==> config.mk <==
export PLATFORM = asap7
export DESIGN_NAME = mem_access_stage_flat
export DESIGN_NICKNAME = d
export VERILOG_FILES = /design/src/rtl/mem_access_stage_pkg.sv /design/src/rtl/mem_access_stage_if.sv /design/src/rtl/mem_access_stage_mem_wb.sv /design/src/rtl/mem_access_stage.sv /design/src/flat_wrapper.sv
export SDC_FILE = /design/constraint.sdc
export NUM_CORES = 1
export LEC_CHECK = 0
export BUFFER_PORTS_ARGS = -buffer_cell BUFx4_ASAP7_75t_R
export CORE_MARGIN = 1
export CORE_UTILIZATION = 49
export CORNER = BC
export CTS_CLUSTER_SIZE = 20
export DETAILED_ROUTE_END_ITERATION = 10
export PLACE_DENSITY_LB_ADDON = 0.05
export SYNTH_ARGS = -nofsm -noshare
export SYNTH_HDL_FRONTEND = slang
export SYNTH_SLANG_ARGS = --single-unit
==> constraint.sdc <==
# times in ps, capacitances in fF
create_clock -name clk -period 230 [get_ports clk]
set_clock_uncertainty 20 [all_clocks]
set_input_delay 23 -clock clk [delete_from_list [all_inputs] [get_ports clk]]
set_output_delay 23 -clock clk [all_outputs]
set_load 0.5 [all_outputs]
==> src/rtl/mem_access_stage_pkg.sv <==
// rtl/mem_access_stage_pkg.sv - shared widths, write-back source codes and MEM FSM states
package mem_access_stage_pkg;

  localparam int WORD_WIDTH = 32;
  localparam int REG_SIZE   = 5;

  localparam logic [WORD_WIDTH-1:0] ZERO_WORD = '0;

  // Write-back source select codes; REG_SRC_MEM marks a load.
  localparam logic [1:0] REG_SRC_ALU = 2'd0;
  localparam logic [1:0] REG_SRC_MEM = 2'd1;
  localparam logic [1:0] REG_SRC_PC  = 2'd2;
  localparam logic [1:0] REG_SRC_IMM = 2'd3;

  typedef enum logic {
    MEM_IDLE   = 1'b0,
    MEM_ACCESS = 1'b1
  } mem_state_e;

  // Word address of a byte address (low two bits cleared).
  function automatic logic [WORD_WIDTH-1:0] word_align(input logic [WORD_WIDTH-1:0] a);
    return a & ~WORD_WIDTH'(3);
  endfunction

endpackage

==> src/rtl/mem_access_stage_if.sv <==
// rtl/mem_access_stage_if.sv - data-memory req/ack bus
// master: pipeline MEM stage (drives dmem_req/we/addr/wdata, receives dmem_ack/rdata)
// slave : data memory
interface mem_access_stage_if;
  import mem_access_stage_pkg::*;

  logic                  dmem_req;
  logic                  dmem_we;
  logic [WORD_WIDTH-1:0] dmem_addr;
  logic [WORD_WIDTH-1:0] dmem_wdata;
  logic                  dmem_ack;
  logic [WORD_WIDTH-1:0] dmem_rdata;

  modport master (
    output dmem_req, dmem_we, dmem_addr, dmem_wdata,
    input  dmem_ack, dmem_rdata
  );

  modport slave (
    input  dmem_req, dmem_we, dmem_addr, dmem_wdata,
    output dmem_ack, dmem_rdata
  );

endinterface

==> src/rtl/mem_access_stage_mem_wb.sv <==
// rtl/mem_access_stage_mem_wb.sv - MEM/WB pipeline register with load/bubble control
// load_i=1 captures the instruction fields (write enable masked by kill_we_i),
// load_i=0 inserts a bubble. Outputs are the registered *_o fields.
module mem_wb_reg
  import mem_access_stage_pkg::*;
(
  input  logic                  clk,
  input  logic                  rst,
  input  logic                  load_i,
  input  logic                  kill_we_i,
  input  logic                  Regfile_we_i,
  input  logic [REG_SIZE-1:0]   writeRegAddr_i,
  input  logic [1:0]            regSrc_mux_i,
  input  logic [WORD_WIDTH-1:0] aluOut_i,
  input  logic [WORD_WIDTH-1:0] readData_i,
  output logic                  Regfile_we_o,
  output logic [REG_SIZE-1:0]   writeRegAddr_o,
  output logic [1:0]            regSrc_mux_o,
  output logic [WORD_WIDTH-1:0] aluOut_o,
  output logic [WORD_WIDTH-1:0] readData_o
);

  logic                  we_q;
  logic [REG_SIZE-1:0]   rd_q;
  logic [1:0]            src_q;
  logic [WORD_WIDTH-1:0] alu_q;
  logic [WORD_WIDTH-1:0] rdata_q;

  always_ff @(posedge clk) begin
    if (rst || !load_i) begin
      we_q    <= 1'b0;
      rd_q    <= '0;
      src_q   <= '0;
      alu_q   <= ZERO_WORD;
      rdata_q <= ZERO_WORD;
    end else begin
      we_q    <= Regfile_we_i & ~kill_we_i;
      rd_q    <= writeRegAddr_i;
      src_q   <= regSrc_mux_i;
      alu_q   <= aluOut_i;
      rdata_q <= readData_i;
    end
  end

  assign Regfile_we_o   = we_q;
  assign writeRegAddr_o = rd_q;
  assign regSrc_mux_o   = src_q;
  assign aluOut_o       = alu_q;
  assign readData_o     = rdata_q;

endmodule

==> src/rtl/mem_access_stage.sv <==
// rtl/mem_access_stage.sv - pipeline MEM stage: data-memory req/ack handshake, stall, MEM/WB register
// Optional feature macro: MEM_MISALIGN_CHECK_EN (reject mem ops with aluOutM_i[1:0]!=0).
// Ports: clk/rst (sync, active-high); EX/MEM inputs *M_i; dmem bus (master modport);
//        stallM_o (combinational); MEM/WB outputs *W_o; bus_errW_o/misalign_errW_o one-cycle pulses.
module mem_access_stage
  import mem_access_stage_pkg::*;
#(
  parameter int TIMEOUT = 16,
  parameter int CNT_W   = 5
)(
  input  logic                  clk,
  input  logic                  rst,
  input  logic                  Regfile_weM_i,
  input  logic                  DataMem_weM_i,
  input  logic [REG_SIZE-1:0]   writeRegAddrM_i,
  input  logic [1:0]            regSrc_muxM_i,
  input  logic [WORD_WIDTH-1:0] aluOutM_i,
  input  logic [WORD_WIDTH-1:0] writeDataM_i,
  mem_access_stage_if.master    dmem,
  output logic                  stallM_o,
  output logic                  Regfile_weW_o,
  output logic [REG_SIZE-1:0]   writeRegAddrW_o,
  output logic [1:0]            regSrc_muxW_o,
  output logic [WORD_WIDTH-1:0] aluOutW_o,
  output logic [WORD_WIDTH-1:0] readDataW_o,
  output logic                  bus_errW_o,
  output logic                  misalign_errW_o
);

  mem_state_e            state_q, state_d;
  logic [CNT_W-1:0]      cnt_q, cnt_d;
  logic                  req_q, we_q;
  logic [WORD_WIDTH-1:0] addr_q, wdata_q;
  logic                  bus_err_q, bus_err_d;
  logic                  misalign_q, misalign_d;

  logic                  mem_op, misaligned, timeout_hit;
  logic                  start_access, end_access;
  logic                  wb_load, wb_kill;
  logic [WORD_WIDTH-1:0] wb_rdata;

  assign mem_op = DataMem_weM_i | (regSrc_muxM_i == REG_SRC_MEM);

`ifdef MEM_MISALIGN_CHECK_EN
  assign misaligned = |aluOutM_i[1:0];
`else
  assign misaligned = 1'b0;
`endif

  // Last allowed wait cycle; an ack in this same cycle still wins.
  assign timeout_hit = (cnt_q == CNT_W'(TIMEOUT - 1));

  always_ff @(posedge clk) begin
    if (rst) state_q <= MEM_IDLE;
    else     state_q <= state_d;
  end

  always_comb begin
    state_d = state_q;
    case (state_q)
      MEM_IDLE:   if (mem_op && !misaligned)          state_d = MEM_ACCESS;
      MEM_ACCESS: if (dmem.dmem_ack || timeout_hit)   state_d = MEM_IDLE;
      default:                                        state_d = MEM_IDLE;
    endcase
  end

  always_comb begin
    stallM_o     = 1'b0;
    wb_load      = 1'b0;
    wb_kill      = 1'b0;
    wb_rdata     = ZERO_WORD;
    start_access = 1'b0;
    end_access   = 1'b0;
    bus_err_d    = 1'b0;
    misalign_d   = 1'b0;
    cnt_d        = '0;
    case (state_q)
      MEM_IDLE: begin
        if (!mem_op) begin
          wb_load = 1'b1;
        end else if (misaligned) begin
          misalign_d = 1'b1;
        end else begin
          stallM_o     = 1'b1;
          start_access = 1'b1;
        end
      end
      MEM_ACCESS: begin
        if (dmem.dmem_ack) begin
          wb_load    = 1'b1;
          wb_kill    = we_q;
          wb_rdata   = we_q ? ZERO_WORD : dmem.dmem_rdata;
          end_access = 1'b1;
        end else if (timeout_hit) begin
          wb_load    = 1'b1;
          wb_kill    = 1'b1;
          bus_err_d  = 1'b1;
          end_access = 1'b1;
        end else begin
          stallM_o = 1'b1;
          cnt_d    = cnt_q + CNT_W'(1);
        end
      end
      default: ;
    endcase
  end

  // Request side: latched once on entry to ACCESS, held until retire.
  always_ff @(posedge clk) begin
    if (rst) begin
      cnt_q      <= '0;
      req_q      <= 1'b0;
      we_q       <= 1'b0;
      addr_q     <= ZERO_WORD;
      wdata_q    <= ZERO_WORD;
      bus_err_q  <= 1'b0;
      misalign_q <= 1'b0;
    end else begin
      cnt_q      <= cnt_d;
      bus_err_q  <= bus_err_d;
      misalign_q <= misalign_d;
      if (start_access) begin
        req_q   <= 1'b1;
        we_q    <= DataMem_weM_i;
        addr_q  <= word_align(aluOutM_i);
        wdata_q <= writeDataM_i;
      end else if (end_access) begin
        req_q <= 1'b0;
      end
    end
  end

  assign dmem.dmem_req   = req_q;
  assign dmem.dmem_we    = we_q;
  assign dmem.dmem_addr  = addr_q;
  assign dmem.dmem_wdata = wdata_q;

  assign bus_errW_o      = bus_err_q;
  assign misalign_errW_o = misalign_q;

  mem_wb_reg u_mem_wb (
    .clk            (clk),
    .rst            (rst),
    .load_i         (wb_load),
    .kill_we_i      (wb_kill),
    .Regfile_we_i   (Regfile_weM_i),
    .writeRegAddr_i (writeRegAddrM_i),
    .regSrc_mux_i   (regSrc_muxM_i),
    .aluOut_i       (aluOutM_i),
    .readData_i     (wb_rdata),
    .Regfile_we_o   (Regfile_weW_o),
    .writeRegAddr_o (writeRegAddrW_o),
    .regSrc_mux_o   (regSrc_muxW_o),
    .aluOut_o       (aluOutW_o),
    .readData_o     (readDataW_o)
  );

endmodule
==> src/flat_wrapper.sv <==
// flat-port wrapper written by rule: the top's interface ports become plain ports
module mem_access_stage_flat import mem_access_stage_pkg::*;
#(
  parameter int TIMEOUT = 16,
  parameter int CNT_W   = 5
)
  (clk, rst, Regfile_weM_i, DataMem_weM_i, writeRegAddrM_i, regSrc_muxM_i, aluOutM_i, writeDataM_i, stallM_o, Regfile_weW_o, writeRegAddrW_o, regSrc_muxW_o, aluOutW_o, readDataW_o, bus_errW_o, misalign_errW_o, dmem_dmem_req, dmem_dmem_we, dmem_dmem_addr, dmem_dmem_wdata, dmem_dmem_ack, dmem_dmem_rdata);
  mem_access_stage_if dmem_i ();
  input  logic clk;
  input  logic rst;
  input  logic Regfile_weM_i;
  input  logic DataMem_weM_i;
  input  logic [REG_SIZE-1:0] writeRegAddrM_i;
  input  logic [1:0] regSrc_muxM_i;
  input  logic [WORD_WIDTH-1:0] aluOutM_i;
  input  logic [WORD_WIDTH-1:0] writeDataM_i;
  output logic stallM_o;
  output logic Regfile_weW_o;
  output logic [REG_SIZE-1:0] writeRegAddrW_o;
  output logic [1:0] regSrc_muxW_o;
  output logic [WORD_WIDTH-1:0] aluOutW_o;
  output logic [WORD_WIDTH-1:0] readDataW_o;
  output logic bus_errW_o;
  output logic misalign_errW_o;
  output wire logic [$bits(dmem_i.dmem_req)-1:0] dmem_dmem_req;
  output wire logic [$bits(dmem_i.dmem_we)-1:0] dmem_dmem_we;
  output wire logic [$bits(dmem_i.dmem_addr)-1:0] dmem_dmem_addr;
  output wire logic [$bits(dmem_i.dmem_wdata)-1:0] dmem_dmem_wdata;
  input wire logic [$bits(dmem_i.dmem_ack)-1:0] dmem_dmem_ack;
  input wire logic [$bits(dmem_i.dmem_rdata)-1:0] dmem_dmem_rdata;
  assign dmem_dmem_req = dmem_i.dmem_req;
  assign dmem_dmem_we = dmem_i.dmem_we;
  assign dmem_dmem_addr = dmem_i.dmem_addr;
  assign dmem_dmem_wdata = dmem_i.dmem_wdata;
  assign dmem_i.dmem_ack = dmem_dmem_ack;
  assign dmem_i.dmem_rdata = dmem_dmem_rdata;
  mem_access_stage #(.TIMEOUT(TIMEOUT), .CNT_W(CNT_W)) u_core (.clk(clk), .rst(rst), .Regfile_weM_i(Regfile_weM_i), .DataMem_weM_i(DataMem_weM_i), .writeRegAddrM_i(writeRegAddrM_i), .regSrc_muxM_i(regSrc_muxM_i), .aluOutM_i(aluOutM_i), .writeDataM_i(writeDataM_i), .dmem(dmem_i), .stallM_o(stallM_o), .Regfile_weW_o(Regfile_weW_o), .writeRegAddrW_o(writeRegAddrW_o), .regSrc_muxW_o(regSrc_muxW_o), .aluOutW_o(aluOutW_o), .readDataW_o(readDataW_o), .bus_errW_o(bus_errW_o), .misalign_errW_o(misalign_errW_o));
endmodule
==> asap7_excerpts/config.mk <==
# From asap7/config.mk (excerpt)
# A value set with ?= is a default, which the design's own settings replace.
export DONT_USE_CELLS          = *x1p*_ASAP7* *xp*_ASAP7*
export DONT_USE_CELLS          += SDF* ICG*
export PLACE_DENSITY ?= 0.60
export MIN_ROUTING_LAYER       ?= M2
export MIN_CLK_ROUTING_LAYER   ?= M4
export MAX_ROUTING_LAYER       ?= M7
==> asap7_excerpts/tech.lef <==
# From asap7/lef/asap7_tech_1x_201209.lef (excerpt)
LAYER M1
  TYPE ROUTING ;
  DIRECTION VERTICAL ;
  PITCH 0.036 ;
  WIDTH 0.018 ;
END M1
LAYER M2
  TYPE ROUTING ;
  DIRECTION HORIZONTAL ;
  WIDTH 0.018 ;
  PITCH 0.045 0.036 ;
END M2
LAYER M3
  TYPE ROUTING ;
  DIRECTION VERTICAL ;
  PITCH 0.036 ;
  WIDTH 0.018 ;
END M3
LAYER M4
  TYPE ROUTING ;
  DIRECTION HORIZONTAL ;
  PITCH 0.048 ;
  WIDTH 0.024 ;
END M4
LAYER M5
  TYPE ROUTING ;
  DIRECTION VERTICAL ;
  PITCH 0.048 ;
  WIDTH 0.024 ;
END M5
LAYER M6
  TYPE ROUTING ;
  DIRECTION HORIZONTAL ;
  PITCH 0.064 ;
  WIDTH 0.032 ;
END M6
LAYER M7
  TYPE ROUTING ;
  DIRECTION VERTICAL ;
  PITCH 0.064 ;
  WIDTH 0.032 ;
  TYPE ROUTING ;
  DIRECTION VERTICAL ;
END M7
# From asap7/lef/asap7sc7p5t_28_R_1x_220121a.lef (excerpt)
SITE asap7sc7p5t
  CLASS CORE ;
  SIZE 0.054 BY 0.270 ;
END asap7sc7p5t
==> asap7_excerpts/setRC.tcl <==
# From asap7/setRC.tcl (excerpt)
# Resistance in kohm and capacitance in fF, per um of wire. Final timing uses extracted values instead.
set_layer_rc -layer M2 -resistance 4.62311E-02 -capacitance 1.84542E-01
set_layer_rc -layer M3 -resistance 3.63251E-02 -capacitance 1.53955E-01
set_layer_rc -layer M4 -resistance 2.03083E-02 -capacitance 1.89434E-01
set_layer_rc -layer M5 -resistance 1.93005E-02 -capacitance 1.71593E-01
set_layer_rc -layer M6 -resistance 1.18619E-02 -capacitance 1.76146E-01
set_layer_rc -layer M7 -resistance 1.25311E-02 -capacitance 1.47030E-01
set_wire_rc -signal -resistance 3.23151E-02 -capacitance 1.73323E-01
set_wire_rc -clock -resistance 5.13971E-02 -capacitance 1.44549E-01
==> asap7_excerpts/cells.lib <==
/* An excerpt, not the whole library; the values are those that the flow read. It holds, for a
   selection of cell families, the type with the most total area after synthesis of the first run.
   Some cells of the worst setup path after layout of the first run are included. Delay tables are
   given for some arcs of that path, cut to the rows and columns near its slews and loads. All files
   have the units and conditions of the first. Other cells, attributes and tables are omitted. */
/* asap7/lib/NLDM/asap7sc7p5t_AO_RVT_FF_nldm_211120.lib.gz */
library (asap7sc7p5t_AO_RVT_FF_nldm_211120) {
  delay_model : table_lookup;
  capacitive_load_unit (1,ff);
  leakage_power_unit : "1pW";
  time_unit : "1ps";
  voltage_unit : "1V";
  input_threshold_pct_fall : 50;
  input_threshold_pct_rise : 50;
  nom_temperature : 0;
  nom_voltage : 0.77;
  output_threshold_pct_fall : 50;
  output_threshold_pct_rise : 50;
  slew_lower_threshold_pct_fall : 10;
  slew_lower_threshold_pct_rise : 10;
  slew_upper_threshold_pct_fall : 90;
  slew_upper_threshold_pct_rise : 90;
  operating_conditions (PVT_0P77V_0C) {
    process : 1;
    temperature : 0;
    voltage : 0.77;
  }
  cell (AO21x1_ASAP7_75t_R) {
    area : 0.08748;
    leakage_power () {
      value : 82.0151;
    }
    pin (Y) {
      direction : output;
      function : "(A1 * A2) + (B)";
    }
    pin (A1) {
      direction : input;
      capacitance : 0.620008;
    }
    pin (A2) {
      direction : input;
      capacitance : 0.634173;
    }
    pin (B) {
      direction : input;
      capacitance : 0.634463;
    }
  }
}
/* asap7/lib/NLDM/asap7sc7p5t_INVBUF_RVT_FF_nldm_220122.lib.gz */
library (asap7sc7p5t_INVBUF_RVT_FF_nldm_211120) {
  lu_table_template (delay_template_7x7_x1) {
    variable_1 : input_net_transition;
    variable_2 : total_output_net_capacitance;
  }
  cell (BUFx4f_ASAP7_75t_R) {
    area : 0.11664;
    pin (Y) {
      direction : output;
      function : "A";
      timing () {
        related_pin : "A";
        timing_sense : positive_unate;
        timing_type : combinational;
        cell_fall (delay_template_7x7_x1) {
          index_1 ("10, 20, 40");
          index_2 ("2.88, 5.76");
          values ( \
            "14.5053, 16.6978", \
            "17.5658, 19.7144", \
            "22.1217, 24.4244" \
          );
        }
      }
    }
    pin (A) {
      direction : input;
      capacitance : 1.08995;
    }
  }
  cell (INVx1_ASAP7_75t_R) {
    area : 0.04374;
    leakage_power () {
      value : 32.6162;
    }
    pin (Y) {
      direction : output;
      function : "!A";
    }
    pin (A) {
      direction : input;
      capacitance : 0.683716;
    }
  }
}
/* asap7/lib/NLDM/asap7sc7p5t_OA_RVT_FF_nldm_211120.lib.gz */
library (asap7sc7p5t_OA_RVT_FF_nldm_211120) {
  cell (OA211x2_ASAP7_75t_R) {
    area : 0.11664;
    leakage_power () {
      value : 109.87;
    }
    pin (Y) {
      direction : output;
      function : "(A1 * B * C) + (A2 * B * C)";
    }
    pin (A1) {
      direction : input;
      capacitance : 0.541166;
    }
    pin (A2) {
      direction : input;
      capacitance : 0.570419;
    }
    pin (B) {
      direction : input;
      capacitance : 0.437017;
    }
    pin (C) {
      direction : input;
      capacitance : 0.447261;
    }
  }
}
/* asap7/lib/NLDM/asap7sc7p5t_SIMPLE_RVT_FF_nldm_211120.lib.gz */
library (asap7sc7p5t_SIMPLE_RVT_FF_nldm_250407) {
  lu_table_template (delay_template_7x7) {
    variable_1 : input_net_transition;
    variable_2 : total_output_net_capacitance;
  }
  cell (AND2x2_ASAP7_75t_R) {
    area : 0.08748;
    cell_leakage_power : 91.3895;
    leakage_power () {
      value : 91.3895;
    }
    pin (Y) {
      direction : output;
      function : "(A * B)";
    }
    pin (A) {
      direction : input;
      capacitance : 0.565527;
    }
    pin (B) {
      direction : input;
      capacitance : 0.577011;
    }
  }
  cell (NOR3x1_ASAP7_75t_R) {
    area : 0.16038;
    pin (Y) {
      direction : output;
      function : "(!A * !B * !C)";
      timing () {
        related_pin : "A";
        timing_sense : negative_unate;
        timing_type : combinational;
        cell_fall (delay_template_7x7) {
          index_1 ("5, 10, 20");
          index_2 ("1.44, 2.88");
          values ( \
            "8.54189, 12.102", \
            "9.97993, 13.5747", \
            "12.4951, 16.6124" \
          );
        }
      }
    }
    pin (A) {
      direction : input;
      capacitance : 1.43523;
    }
    pin (B) {
      direction : input;
      capacitance : 1.39649;
    }
    pin (C) {
      direction : input;
      capacitance : 1.3572;
    }
  }
  cell (NOR3x2_ASAP7_75t_R) {
    area : 0.2916;
    pin (Y) {
      direction : output;
      function : "(!A * !B * !C)";
      timing () {
        related_pin : "B";
        timing_sense : negative_unate;
        timing_type : combinational;
        cell_rise (delay_template_7x7) {
          index_1 ("20, 40");
          index_2 ("1.44, 2.88");
          values ( \
            "11.2606, 13.6414", \
            "13.3834, 16.3052" \
          );
        }
      }
    }
    pin (A) {
      direction : input;
      capacitance : 2.90047;
    }
    pin (B) {
      direction : input;
      capacitance : 2.83544;
    }
    pin (C) {
      direction : input;
      capacitance : 2.63188;
    }
  }
  cell (OR4x2_ASAP7_75t_R) {
    area : 0.11664;
    pin (Y) {
      direction : output;
      function : "(A) + (B) + (C) + (D)";
      timing () {
        related_pin : "D";
        timing_sense : positive_unate;
        timing_type : combinational;
        cell_fall (delay_template_7x7) {
          index_1 ("10, 20");
          index_2 ("1.44, 2.88, 5.76, 11.52");
          values ( \
            "32.4115, 35.6892, 40.9294, 49.5161", \
            "33.878, 37.1541, 42.398, 50.9912" \
          );
        }
      }
    }
    pin (A) {
      direction : input;
      capacitance : 0.656953;
    }
    pin (B) {
      direction : input;
      capacitance : 0.61397;
    }
    pin (C) {
      direction : input;
      capacitance : 0.611683;
    }
    pin (D) {
      direction : input;
      capacitance : 0.629715;
    }
  }
}
/* asap7/lib/NLDM/asap7sc7p5t_SEQ_RVT_FF_nldm_220123.lib */
library (asap7sc7p5t_SEQ_RVT_FF_nldm_220123) {
  lu_table_template (delay_template_7x7) {
    variable_1 : input_net_transition;
    variable_2 : total_output_net_capacitance;
  }
  cell (DFFHQNx1_ASAP7_75t_R) {
    area : 0.2916;
    leakage_power () {
      value : 150.698;
    }
    pin (QN) {
      direction : output;
      function : "IQN";
      timing () {
        related_pin : "CLK";
        timing_sense : non_unate;
        timing_type : rising_edge;
        cell_fall (delay_template_7x7) {
          index_1 ("5, 10, 20");
          index_2 ("0.72, 1.44, 2.88");
          values ( \
            "32.221, 35.789, 41.5655", \
            "33.746, 37.3171, 43.095", \
            "36.461, 40.0331, 45.8049" \
          );
        }
      }
    }
    pin (CLK) {
      direction : input;
      capacitance : 0.52201;
    }
    pin (D) {
      direction : input;
      capacitance : 0.62135;
    }
    ff (IQN,IQNN) {
      clocked_on : "CLK";
      next_state : "!D";
    }
  }
}
### The excerpt's cells in the synthesized netlist of the first run

Instances and area
* DFFHQNx1: count 143, area of all instances 41.699 um^2
* OA211x2: count 63, area of all instances 7.348 um^2
* INVx1: count 144, area of all instances 6.299 um^2
* AND2x2: count 65, area of all instances 5.686 um^2
* AO21x1: count 64, area of all instances 5.599 um^2
* NOR3x2: count 1, area of all instances 0.292 um^2
* NOR3x1: count 1, area of all instances 0.160 um^2
* OR4x2: count 1, area of all instances 0.117 um^2
* types not in the excerpt (15): count 66, area of all instances 6.474 um^2
* total: count 548, area of all instances 73.673 um^2

### Worst setup path after layout of the first run, arc by arc

Extracted parasitics: loads include the wires, and delays are computed at the effective capacitance, not at the whole load.

* kind: register -> output
* clock arrival at the launching flip-flop: 60.9 ps

Arc by arc
* DFFHQNx1: timing arc CLK->QN, transitions rise->fall, wire delay to the input 0.0 ps, slew at the input 11.2 ps, output load 1.41 fF, arc delay 37.5 ps, output arrival 98.4 ps
* OR4x2: timing arc D->Y, transitions fall->fall, wire delay to the input 0.0 ps, slew at the input 17.1 ps, output load 4.08 fF, arc delay 38.6 ps, output arrival 137.1 ps
* NOR3x2: timing arc B->Y, transitions fall->rise, wire delay to the input 0.6 ps, slew at the input 20.1 ps, output load 2.43 fF, arc delay 12.8 ps, output arrival 150.5 ps
* NOR3x1: timing arc A->Y, transitions rise->fall, wire delay to the input 0.2 ps, slew at the input 16.7 ps, output load 2.49 fF, arc delay 14.4 ps, output arrival 165.1 ps
* BUFx4f: timing arc A->Y, transitions fall->fall, wire delay to the input 0.4 ps, slew at the input 21.6 ps, output load 0.90 fF, arc delay 16.4 ps, output arrival 181.9 ps

* arrival time: 182.0 ps
* data required time: 187.0 ps
* setup slack: 5.0 ps

==> impl_results.md, run 1 <==
* Status: completed
* Most frequent cells in the layout: BUFx2 (404), BUFx4 (245), INVx1 (144)
* Number of nets with antenna violations after routing at 0
* Vias in the first global route at 6405
* Slew Limit Fails at 0
* Cell Pwr Density at 18940 nW/um2
* Fmax achieved at 4444 MHz
* Layout area overhead at 82.27%
* Final Cycle Share at 0.9784
* Count of cell types in the netlist at 23
* Clk buf depth at 2
* Drt first pass iters at 4
* Placeable Area at 148.3 um2
* Post-place setup slack at 17.92 ps
* First-pass GRT wire length at 3095 um
* Synth Register Bits at 143
* CTS tree: done
* Worst-margin pin slew at 106.8 ps
* Relative slew slack at 0.6664
* Endpoint class of the critical path: output port
* Startpoint class of the critical path: flip-flop
* CP required at 187 ps
* WL/cell at 1.995 um
* RSZ-0062 raised after global routing: yes
* Routability-driven placement congestion ratio at 0.5596
* Die ar. at 203.4 um2
* Maxcap violations at 0
* Post-synthesis sequential area ratio at 0.5660
* CP Class: reg -> out
* Clock sink count at 143
* Final wirelength at 2586 um
* Design area at 134.3 um2
* Vias at 7780
* Slowest-stage cell, CP: OR4x2
* Congestion Overflow GR at 0
* Post-Synthesis Cells at 548
* Syn_area_per_cell at 0.1344 um2
* Warnings, synthesis at 1
* Most common cell after layout, fill and taps aside: BUFx2
* Clk Latency, worst-skew pair at 61 ps
* Crit path max fanout at 2
* Static Leak at 86.80 nW
* Site Rows at 45
* Tmin final at 225.0 ps
* Fillers at 440
* Number of remaining DRC errors at 0
* Starting Density at 0.4969
* Final setup fails at 0
* Number of diodes at 0
* Avg Vias per Cell at 6.003
* Share of cells above drive strength 1 at 0.6924
* Die Ht at 14.26 um
* GRT Util Overall at 0.1191
* IO Count at 249
* Crit-path cells: OR4x2 > NOR3x2 > NOR3x1 > BUFx4f
* Endpoints failing hold at 0
* DR iter-0 viols at 103
* Die width at 14.26 um
* Largest net degree at the start of global routing at 43
* Final HPWL DP at 1246 um
* Slowest cell delay on critical path at 39 ps
* H-Tree Depth at 4
* HP Class: in -> reg
* Clock Root Buffer: BUFx4
* PortBufs at 245
* Post-DP Area at 99.64 um2
* Worst setup margin at 4.961 ps
* Fin nets at 1301
* Worst EP arrival at 182 ps
* Post-Syn Area at 73.67 um2
* VDD IR-drop max at 6559 uV
* CTS Buf Count at 17
* Worst-path clk slew at 11 ps
## power breakdown
group / total (mW) / internal (mW) / switching [mW]
sequential: 1.04 / 1.02 / 0.0205
clock: 0.947 / 0.581 / 0.366
combinational: 0.559 / 0.365 / 0.194
## routing by layer
| metal | share of wire | routed length (um) | vias to the layer above | global-route usage |
|---|---|---|---|---|
| M7 | 0 | 0 | - | 0 |
| M1 | - | - | 2972 | - |
| M5 | 0.056 | 144 | 0 | 0.05819 |
| M4 | 0.11 | 274 | 164 | 0.05966 |
| M6 | 0 | 0 | 0 | 0 |
| M2 | 0.31 | 794 | 4015 | 0.2215 |
| M3 | 0.53 | 1372 | 629 | 0.2441 |
## final timing paths
path,start,slack [ps],to,cells past startpoint
hold / removal,dmem_dmem_ack,2,u_core.cnt_q[0],6
setup reg to reg,u_core.cnt_q[1],8,u_core.u_mem_wb.aluOut_o[4],7
setup / recovery,u_core.cnt_q[1],5,stallM_o,4
hold reg to reg,u_core.cnt_q[4],18,u_core.bus_errW_o,1
## critical path: cells and delay by family, from the launching register on
kind	cells	cell delay (ps)
buf+inv	1	16
flops	1	37
simple gates	3	66
## synth_stat cells (all sizes together)
master	n	area (um2)
AO21	64	5.599
TIELO	1	0.04374
NOR2	1	0.08748
AND2	75	7.144
NOR3	2	0.4520
OR3	2	0.1750
OR4	1	0.1166
DFFHQN	143	41.70
OAI21	2	0.2333
OA31	1	0.2187
INV	144	6.299
AOI211	1	0.1750
AO22	1	0.1312
AND3	8	0.6998
XOR2	1	0.1604
BUF	36	2.916
OA211	63	7.348
NAND2	2	0.1750
## kinds of logic (layout without fill, tap and decap cells)
group	Yosys count	count (layout)	synth area share
AO/OA/AOI/OAI	132	132	0.1860
XOR/XNOR	1	1	0.002177
buffers and inverters	180	836	0.1251
flip-flops	143	143	0.5660
other	1	3	0.0005937
AND/OR/NAND/NOR	91	91	0.1201
## per-stage QoR
stage	cells	power [mW]	TNS, ps	util	hold slack, ps
after global routing	1296	2.590	-1.391	0.9056	0.4322
after detailed placement	861	1.452	0	0.6720	18.85
final	1296	2.544	0	0.9056	1.708
after floorplan	550	1.265	0	-	-1.192
after global placement	861	1.448	0	0.6720	18.70
after CTS	1078	2.426	0	0.7982	-40.10
## flip-flops by register name (all words and copies together), names as in the netlist
name	count
u_core.bus_errW_o	1
u_core.cnt_q	5
u_core.dmem.dmem_addr	30
u_core.dmem.dmem_req	1
u_core.dmem.dmem_wdata	32
u_core.dmem.dmem_we	1
u_core.state_q	1
u_core.u_mem_wb.Regfile_we_o	1
u_core.u_mem_wb.aluOut_o	32
u_core.u_mem_wb.readData_o	32
u_core.u_mem_wb.regSrc_mux_o	2
u_core.u_mem_wb.writeRegAddr_o	5
## final cells by class
cell class | count | area (um2) | share of cell area
Tap cell | 90 | 2.624 | 0.01954
Multi-Input combinational cell | 224 | 22.72 | 0.1692
Clock buffer | 29 | 4.928 | 0.03670
Clock inverter | 3 | 0.2187 | 0.001629
Inverter | 144 | 6.299 | 0.04691
Tie cell | 3 | 0.1312 | 0.0009772
Sequential cell | 143 | 41.71 | 0.3106
Timing Repair Buffer | 660 | 55.65 | 0.4144
## repair_timing
| action | 4_1_cts | 5_1_grt |
|---|---|---|
| hold endpoints to repair | 143 | 143 |
| endpoints found under the setup margin | 1 | 6 |
| pin swaps | 2 | 3 |
| resized for setup | 1 | 1 |
| setup buffers | 5 | 1 |
| hold buffers | 180 | 217 |
(Power assumes the default switching activity.)
==> run 2, diff against run 1 <==
--- a/config.mk
+++ b/config.mk
@@ -7,7 +7,7 @@
 export LEC_CHECK = 0
 export BUFFER_PORTS_ARGS = -buffer_cell BUFx4_ASAP7_75t_R
 export CORE_MARGIN = 1
-export CORE_UTILIZATION = 49
+export CORE_UTILIZATION = 44
 export CORNER = BC
 export CTS_CLUSTER_SIZE = 20
 export DETAILED_ROUTE_END_ITERATION = 10
==> run 2 against run 1 <==
Final cell count rose by 0.62%. Sequential power about the same. Critical endpoint is now u_core.u_mem_wb.writeRegAddr_o[4]. Sequential cell count stayed put. Maximum frequency up 1.1%. First-iteration DRC count grew 60%. Design area is 1.1% higher. Largest cell class unchanged. Clock-buffer cell count shrank 2. Total power increased by 5.8%.
==> impl_results.md, run 2 (same netlist as run 1, synthesis figures left out) <==
* Status: completed
* Number of diodes at 0
* CP required at 262 ps
* Clk buf depth at 2
* PortBufs at 245
* Startpoint class of the critical path: flip-flop
* M2 Use GR at 0.2202
* Worst-path clk slew at 12 ps
* DR iter-0 viols at 165
* GRT Util Overall at 0.1080
* Site Rows at 47
* Most frequent cells in the layout: BUFx2 (402), BUFx4 (245), INVx1 (144)
* Die ar. at 223.2 um2
* Endpoint class of the critical path: flip-flop
* Tmin final at 222.6 ps
* Final setup fails at 0
* Static Leak at 88.24 nW
* CP Class: reg -> reg
* Number of nets with antenna violations after routing at 0
* Fmax achieved at 4493 MHz
* Routed M4 length at 233 um
* Fillers at 651
* Design area at 135.8 um2
* IO Count at 249
* Global routing's busiest layer: M2
* First-pass GRT wire length at 3084 um
* H-Tree Depth at 4
* Number of remaining DRC errors at 0
* Die Ht at 14.94 um
* Placeable Area at 163.8 um2
* Avg Vias per Cell at 5.777
* HP Class: in -> reg
* Maxcap violations at 0
* Most common cell after layout, fill and taps aside: BUFx2
* CTS Buf Count at 17
* Finished Layout Cells at 1304
* M3 GRT Util at 0.2121
* M2 wire length at 787 um
* Share of cells above drive strength 1 at 0.6934
* Clk Latency, worst-skew pair at 60 ps
* Worst EP arrival at 255 ps
* VDD IR-drop max at 9160 uV
* Vias at 7533
* Slew Limit Fails at 0
* Final Cycle Share at 0.9677
* Layout area overhead at 84.27%
* Post-DP Area at 99.76 um2
* Vias in the first global route at 6349
* Crit path max fanout at 25
* M3 routed WL at 1226 um
* Worst-margin pin slew at 124.7 ps
* Clock sink count at 143
* WL/cell at 1.821 um
* CTS tree: done
* Clock Root Buffer: BUFx4
* Final wirelength at 2374 um
* Dpl cells at 865
* Endpoints failing hold at 0
* Relative slew slack at 0.6105
* Final HPWL DP at 1308 um
* Cell Pwr Density at 19820 nW/um2
* Routing usage on M4 at 0.04932
* Largest net degree at the start of global routing at 66
* Routability-driven placement congestion ratio at 0.5668
* Fin nets at 1306
* Congestion Overflow GR at 0
* Starting Density at 0.4498
* Die width at 14.94 um
* Hold WS at 3.701 ps
* Layout Utilization at 0.8289
* Drt first pass iters at 4
[run 2: changes by cell type in the layout (fill, tap and decap cells not counted)]
cell | previous run | this run
BUFx12 | 4 | 3
BUFx24 | 0 | 3
BUFx3 | 16 | 17
INVx5 | 0 | 1
BUFx4f | 2 | 4
BUFx2 | 404 | 402
[run 2: final timing paths]
check / from / endpoint / slack, ps / cells after the start
max reg2reg: u_core.cnt_q[0] / u_core.u_mem_wb.writeRegAddr_o[4] / 7 / 7
min: writeDataM_i[2] / u_core.dmem.dmem_wdata[2] / 4 / 5
min reg2reg: u_core.cnt_q[4] / u_core.bus_errW_o / 20 / 1
max: u_core.cnt_q[0] / u_core.u_mem_wb.writeRegAddr_o[4] / 7 / 7
[run 2: per-layer routing]
metal,up-vias,share of wire
M7,-,0
M6,0,0
M5,0,0.053
M4,152,0.098
M3,528,0.52
M2,3872,0.33
M1,2981,-
[run 2: critical path, cell delays in order (launching register included)]
cell and delay [ps]:
DFFHQNx1 39, OR4x2 39, NOR3x2 13, BUFx3 16, OA31x2 24, BUFx6f 19, AND2x2 21, BUFx2 13
[run 2: power by group]
part | switching [mW] | total, mW | internal (mW)
Clock | 0.385 | 1.10 | 0.716
Sequential | 0.0188 | 1.04 | 1.02
Combinational | 0.187 | 0.554 | 0.368
Total | 0.591 | 2.69 | 2.10
[run 2: through the flow]
stage	setup WS, ps	TNS, ps	power, mW
4_1_cts	2.285	0	2.590
3_3_place_gp	22.64	0	1.449
5_1_grt	-0.09338	-0.09338	2.745
6_report	7.427	0	2.691
3_5_place_dp	18.35	0	1.453
2_1_floorplan	22.20	0	1.265
[run 2: area by class of cell]
cell class	instances	area [um2]	area share
tie cells	3	0.1312	0.0009666
inverters	144	6.299	0.04640
flip-flops and latches	143	41.71	0.3073
repair buffers	665	56.03	0.4127
well taps	94	2.741	0.02019
multi-input cells	224	22.72	0.1673
clock buffers	27	5.803	0.04275
clock inverters	4	0.3208	0.002363
[run 2: what timing repair did]
action,in CTS,in global routing
pin swaps,2,1
setup buffers,6,1
endpoints found under the setup margin,1,1
gates resized for setup,1,1
hold endpoints to repair,143,143
hold buffers,183,218
==> run 3, diff against run 2 <==
--- a/config.mk
+++ b/config.mk
@@ -7,11 +7,12 @@
 export LEC_CHECK = 0
 export BUFFER_PORTS_ARGS = -buffer_cell BUFx4_ASAP7_75t_R
 export CORE_MARGIN = 1
-export CORE_UTILIZATION = 44
+export CORE_UTILIZATION = 31
 export CORNER = BC
 export CTS_CLUSTER_SIZE = 20
 export DETAILED_ROUTE_END_ITERATION = 10
 export PLACE_DENSITY_LB_ADDON = 0.05
+export SKIP_LAST_GASP = 1
 export SYNTH_ARGS = -nofsm -noshare
 export SYNTH_HDL_FRONTEND = slang
 export SYNTH_SLANG_ARGS = --single-unit
==> run 3 against run 2 <==
Clock power up 4%. Sequential power hardly changed. Combinational power shrank 0.7%. Global-route usage shrank 2.8 points. Via count shrank 5.7%. Critical path depth down 3. First-iteration DRC count shrank 21%. Register-to-register slack better by 5 ps. Worst setup slack worse by 3.1 ps. Largest cell class unchanged.
==> impl_results.md, run 3 (same netlist as run 1, synthesis figures left out) <==
* Fillers at 1189
* Final setup fails at 0
* Crit-path cells: OR4x2 > NOR3x2 > NOR3x1 > BUFx4f
* Placeable Area at 232.7 um2
* Avg Vias per Cell at 5.332
* Slowest-stage cell, CP: DFFHQNx1
* Worst r2r path cells at 7
* Crit path buf inv count at 1
* Routability-driven placement congestion ratio at 0.5487
* Relative slew slack at 0.6710
* First-pass GRT wire length at 3079 um
* M2 wire length at 778 um
* Clock Root Buffer: BUFx4
* H-Tree Depth at 4
* Finished Layout Cells at 1332
* Endpoints failing hold at 0
* Worst EP arrival at 183 ps
* Post-DP Area at 100.6 um2
* WL/cell at 1.612 um
* Crit-path leading delay family: simple AND/OR/NAND/NOR gates
* Most common cell after layout, fill and taps aside: BUFx2
* Die ar. at 303.3 um2
* Fmax achieved at 4431 MHz
* Setup_tns at 0 ps
* Startpoint class of the critical path: flip-flop
* HP Class: in -> reg
* Drt first pass iters at 4
* Die width at 17.42 um
* Final Cycle Share at 0.9813
* Starting Density at 0.3166
* Final HPWL DP at 1364 um
* Cell internal pwr at 2.124 mW
* Gate power share at 0.202
* Sw frac at 0.2199
* Largest net degree at the start of global routing at 66
* Site Rows at 56
* Vias in the first global route at 6524
* Dpl cells at 884
* Worst-margin pin slew at 105.3 ps
* DR iter-0 viols at 131
* Cell Pwr Density at 19780 nW/um2
* Number of diodes at 0
* CP Class: reg -> out
* Final wirelength at 2147 um
* Register share of total power at 0.380
* M3 routed WL at 1043 um
* GRT Util Overall at 0.07999
* Crit path max fanout at 2
* PortBufs at 245
* Fin nets at 1316
* Endpoint class of the critical path: output port
* Static Leak at 89.43 nW
* Congestion Overflow GR at 0
* CP required at 187 ps
* Vias at 7102
* CTS tree: done
* Number of nets with antenna violations after routing at 0
* Maxcap violations at 0
* Most frequent cells in the layout: BUFx2 (409), BUFx4 (245), INVx1 (144)
* Number of remaining DRC errors at 0
* Status: completed
* Slew Limit Fails at 0
* Clock sink count at 143
* Clk Latency, worst-skew pair at 61 ps
* Tmin final at 225.7 ps
* Routed M4 length at 189 um
* Total Power at 2.723 mW
* Share of cells above drive strength 1 at 0.6967
* VDD IR-drop max at 6421 uV
* Die Ht at 17.42 um
* Slowest cell delay on critical path at 39 ps
* Switch Pwr at 598.9 uW
* Clock group share of total power at 0.418
* Worst Hold Path Cells at 5
* Clk buf depth at 2
* RSZ-0062 raised after global routing: yes
* Design area at 137.7 um2
* Worst-path clk slew at 13 ps
* IO Count at 249
* CTS Buf Count at 17
* Levels on crit path at 4
* Layout area overhead at 86.90%
-- run 3: cell types whose count changed in the layout (fill, tap and decap cells not counted), sizes merged --
cell	delta
BUF	+8
CKINVDC	+1
INV	+1
-- run 3: path summary, 6_finish.rpt --
| check | startpoint | to | slack, ps |
|---|---|---|---|
| worst max-delay path | u_core.cnt_q[1] | stallM_o | 4 |
| worst min-delay path | writeDataM_i[29] | u_core.dmem.dmem_wdata[29] | 3 |
| worst max register to register | u_core.cnt_q[1] | u_core.u_mem_wb.aluOut_o[10] | 12 |
| worst min register to register | u_core.cnt_q[4] | u_core.bus_errW_o | 14 |
-- run 3: per-stage QoR --
step / setup slack, ps / hold WS, ps / utilization
finish: 4.310 / 2.726 / 0.5917
detailed placement: 19.58 / 16.84 / 0.4321
CTS: 3.843 / -40.99 / 0.5207
global placement: 22.28 / 16.77 / 0.4321
floorplan: 22.20 / -1.192 / -
global route: -2.068 / -0.4400 / 0.5917
-- run 3: power groups by stage --
stage / Sequential (mW) / Combinational [mW] / Clock (mW)
after floorplan: 1.06 / 0.204 / 0
after global placement: 1.06 / 0.394 / 0
after detailed placement: 1.06 / 0.396 / 0
after CTS: 1.03 / 0.460 / 1.15
after global routing: 1.04 / 0.576 / 1.18
final: 1.03 / 0.550 / 1.14
-- run 3: cell type report --
cell class / instances / area, um2 / share of cell area
inverters: 144 / 6.299 / 0.04574
clock inverters: 6 / 0.7873 / 0.005718
clock buffers: 25 / 5.817 / 0.04225
tie cells: 3 / 0.1312 / 0.0009530
multi-input cells: 224 / 22.77 / 0.1654
well taps: 112 / 3.266 / 0.02372
repair buffers: 675 / 56.91 / 0.4133
flip-flops and latches: 143 / 41.71 / 0.3029
-- run 3: worst register-to-register path: stages, from the launching register on --
cell	delay (ps)
DFFHQNx1	39
OR4x2	38
NOR3x2	13
BUFx3	16
OA31x2	27
BUFx3	24
AND2x2	20
BUFx2	12
-- run 3: timing repair --
action | 4_1_cts | 5_1_grt
endpoints found under the setup margin | 1 | 1
hold buffers | 186 | 223
resized for setup | 1 | 0
hold endpoints to repair | 143 | 143
pin swaps | 2 | 1
setup buffers | 5 | 3
-- run 3: per-layer routing --
| metal | vias up | part of all wire | track usage |
|---|---|---|---|
| M5 | 4 | 0.063 | 0.03918 |
| M2 | 3553 | 0.36 | 0.1565 |
| M7 | - | 0 | 0 |
| M4 | 159 | 0.088 | 0.03955 |
| M3 | 385 | 0.49 | 0.1580 |
| M1 | 3001 | - | - |
| M6 | 0 | 0 | 0 |
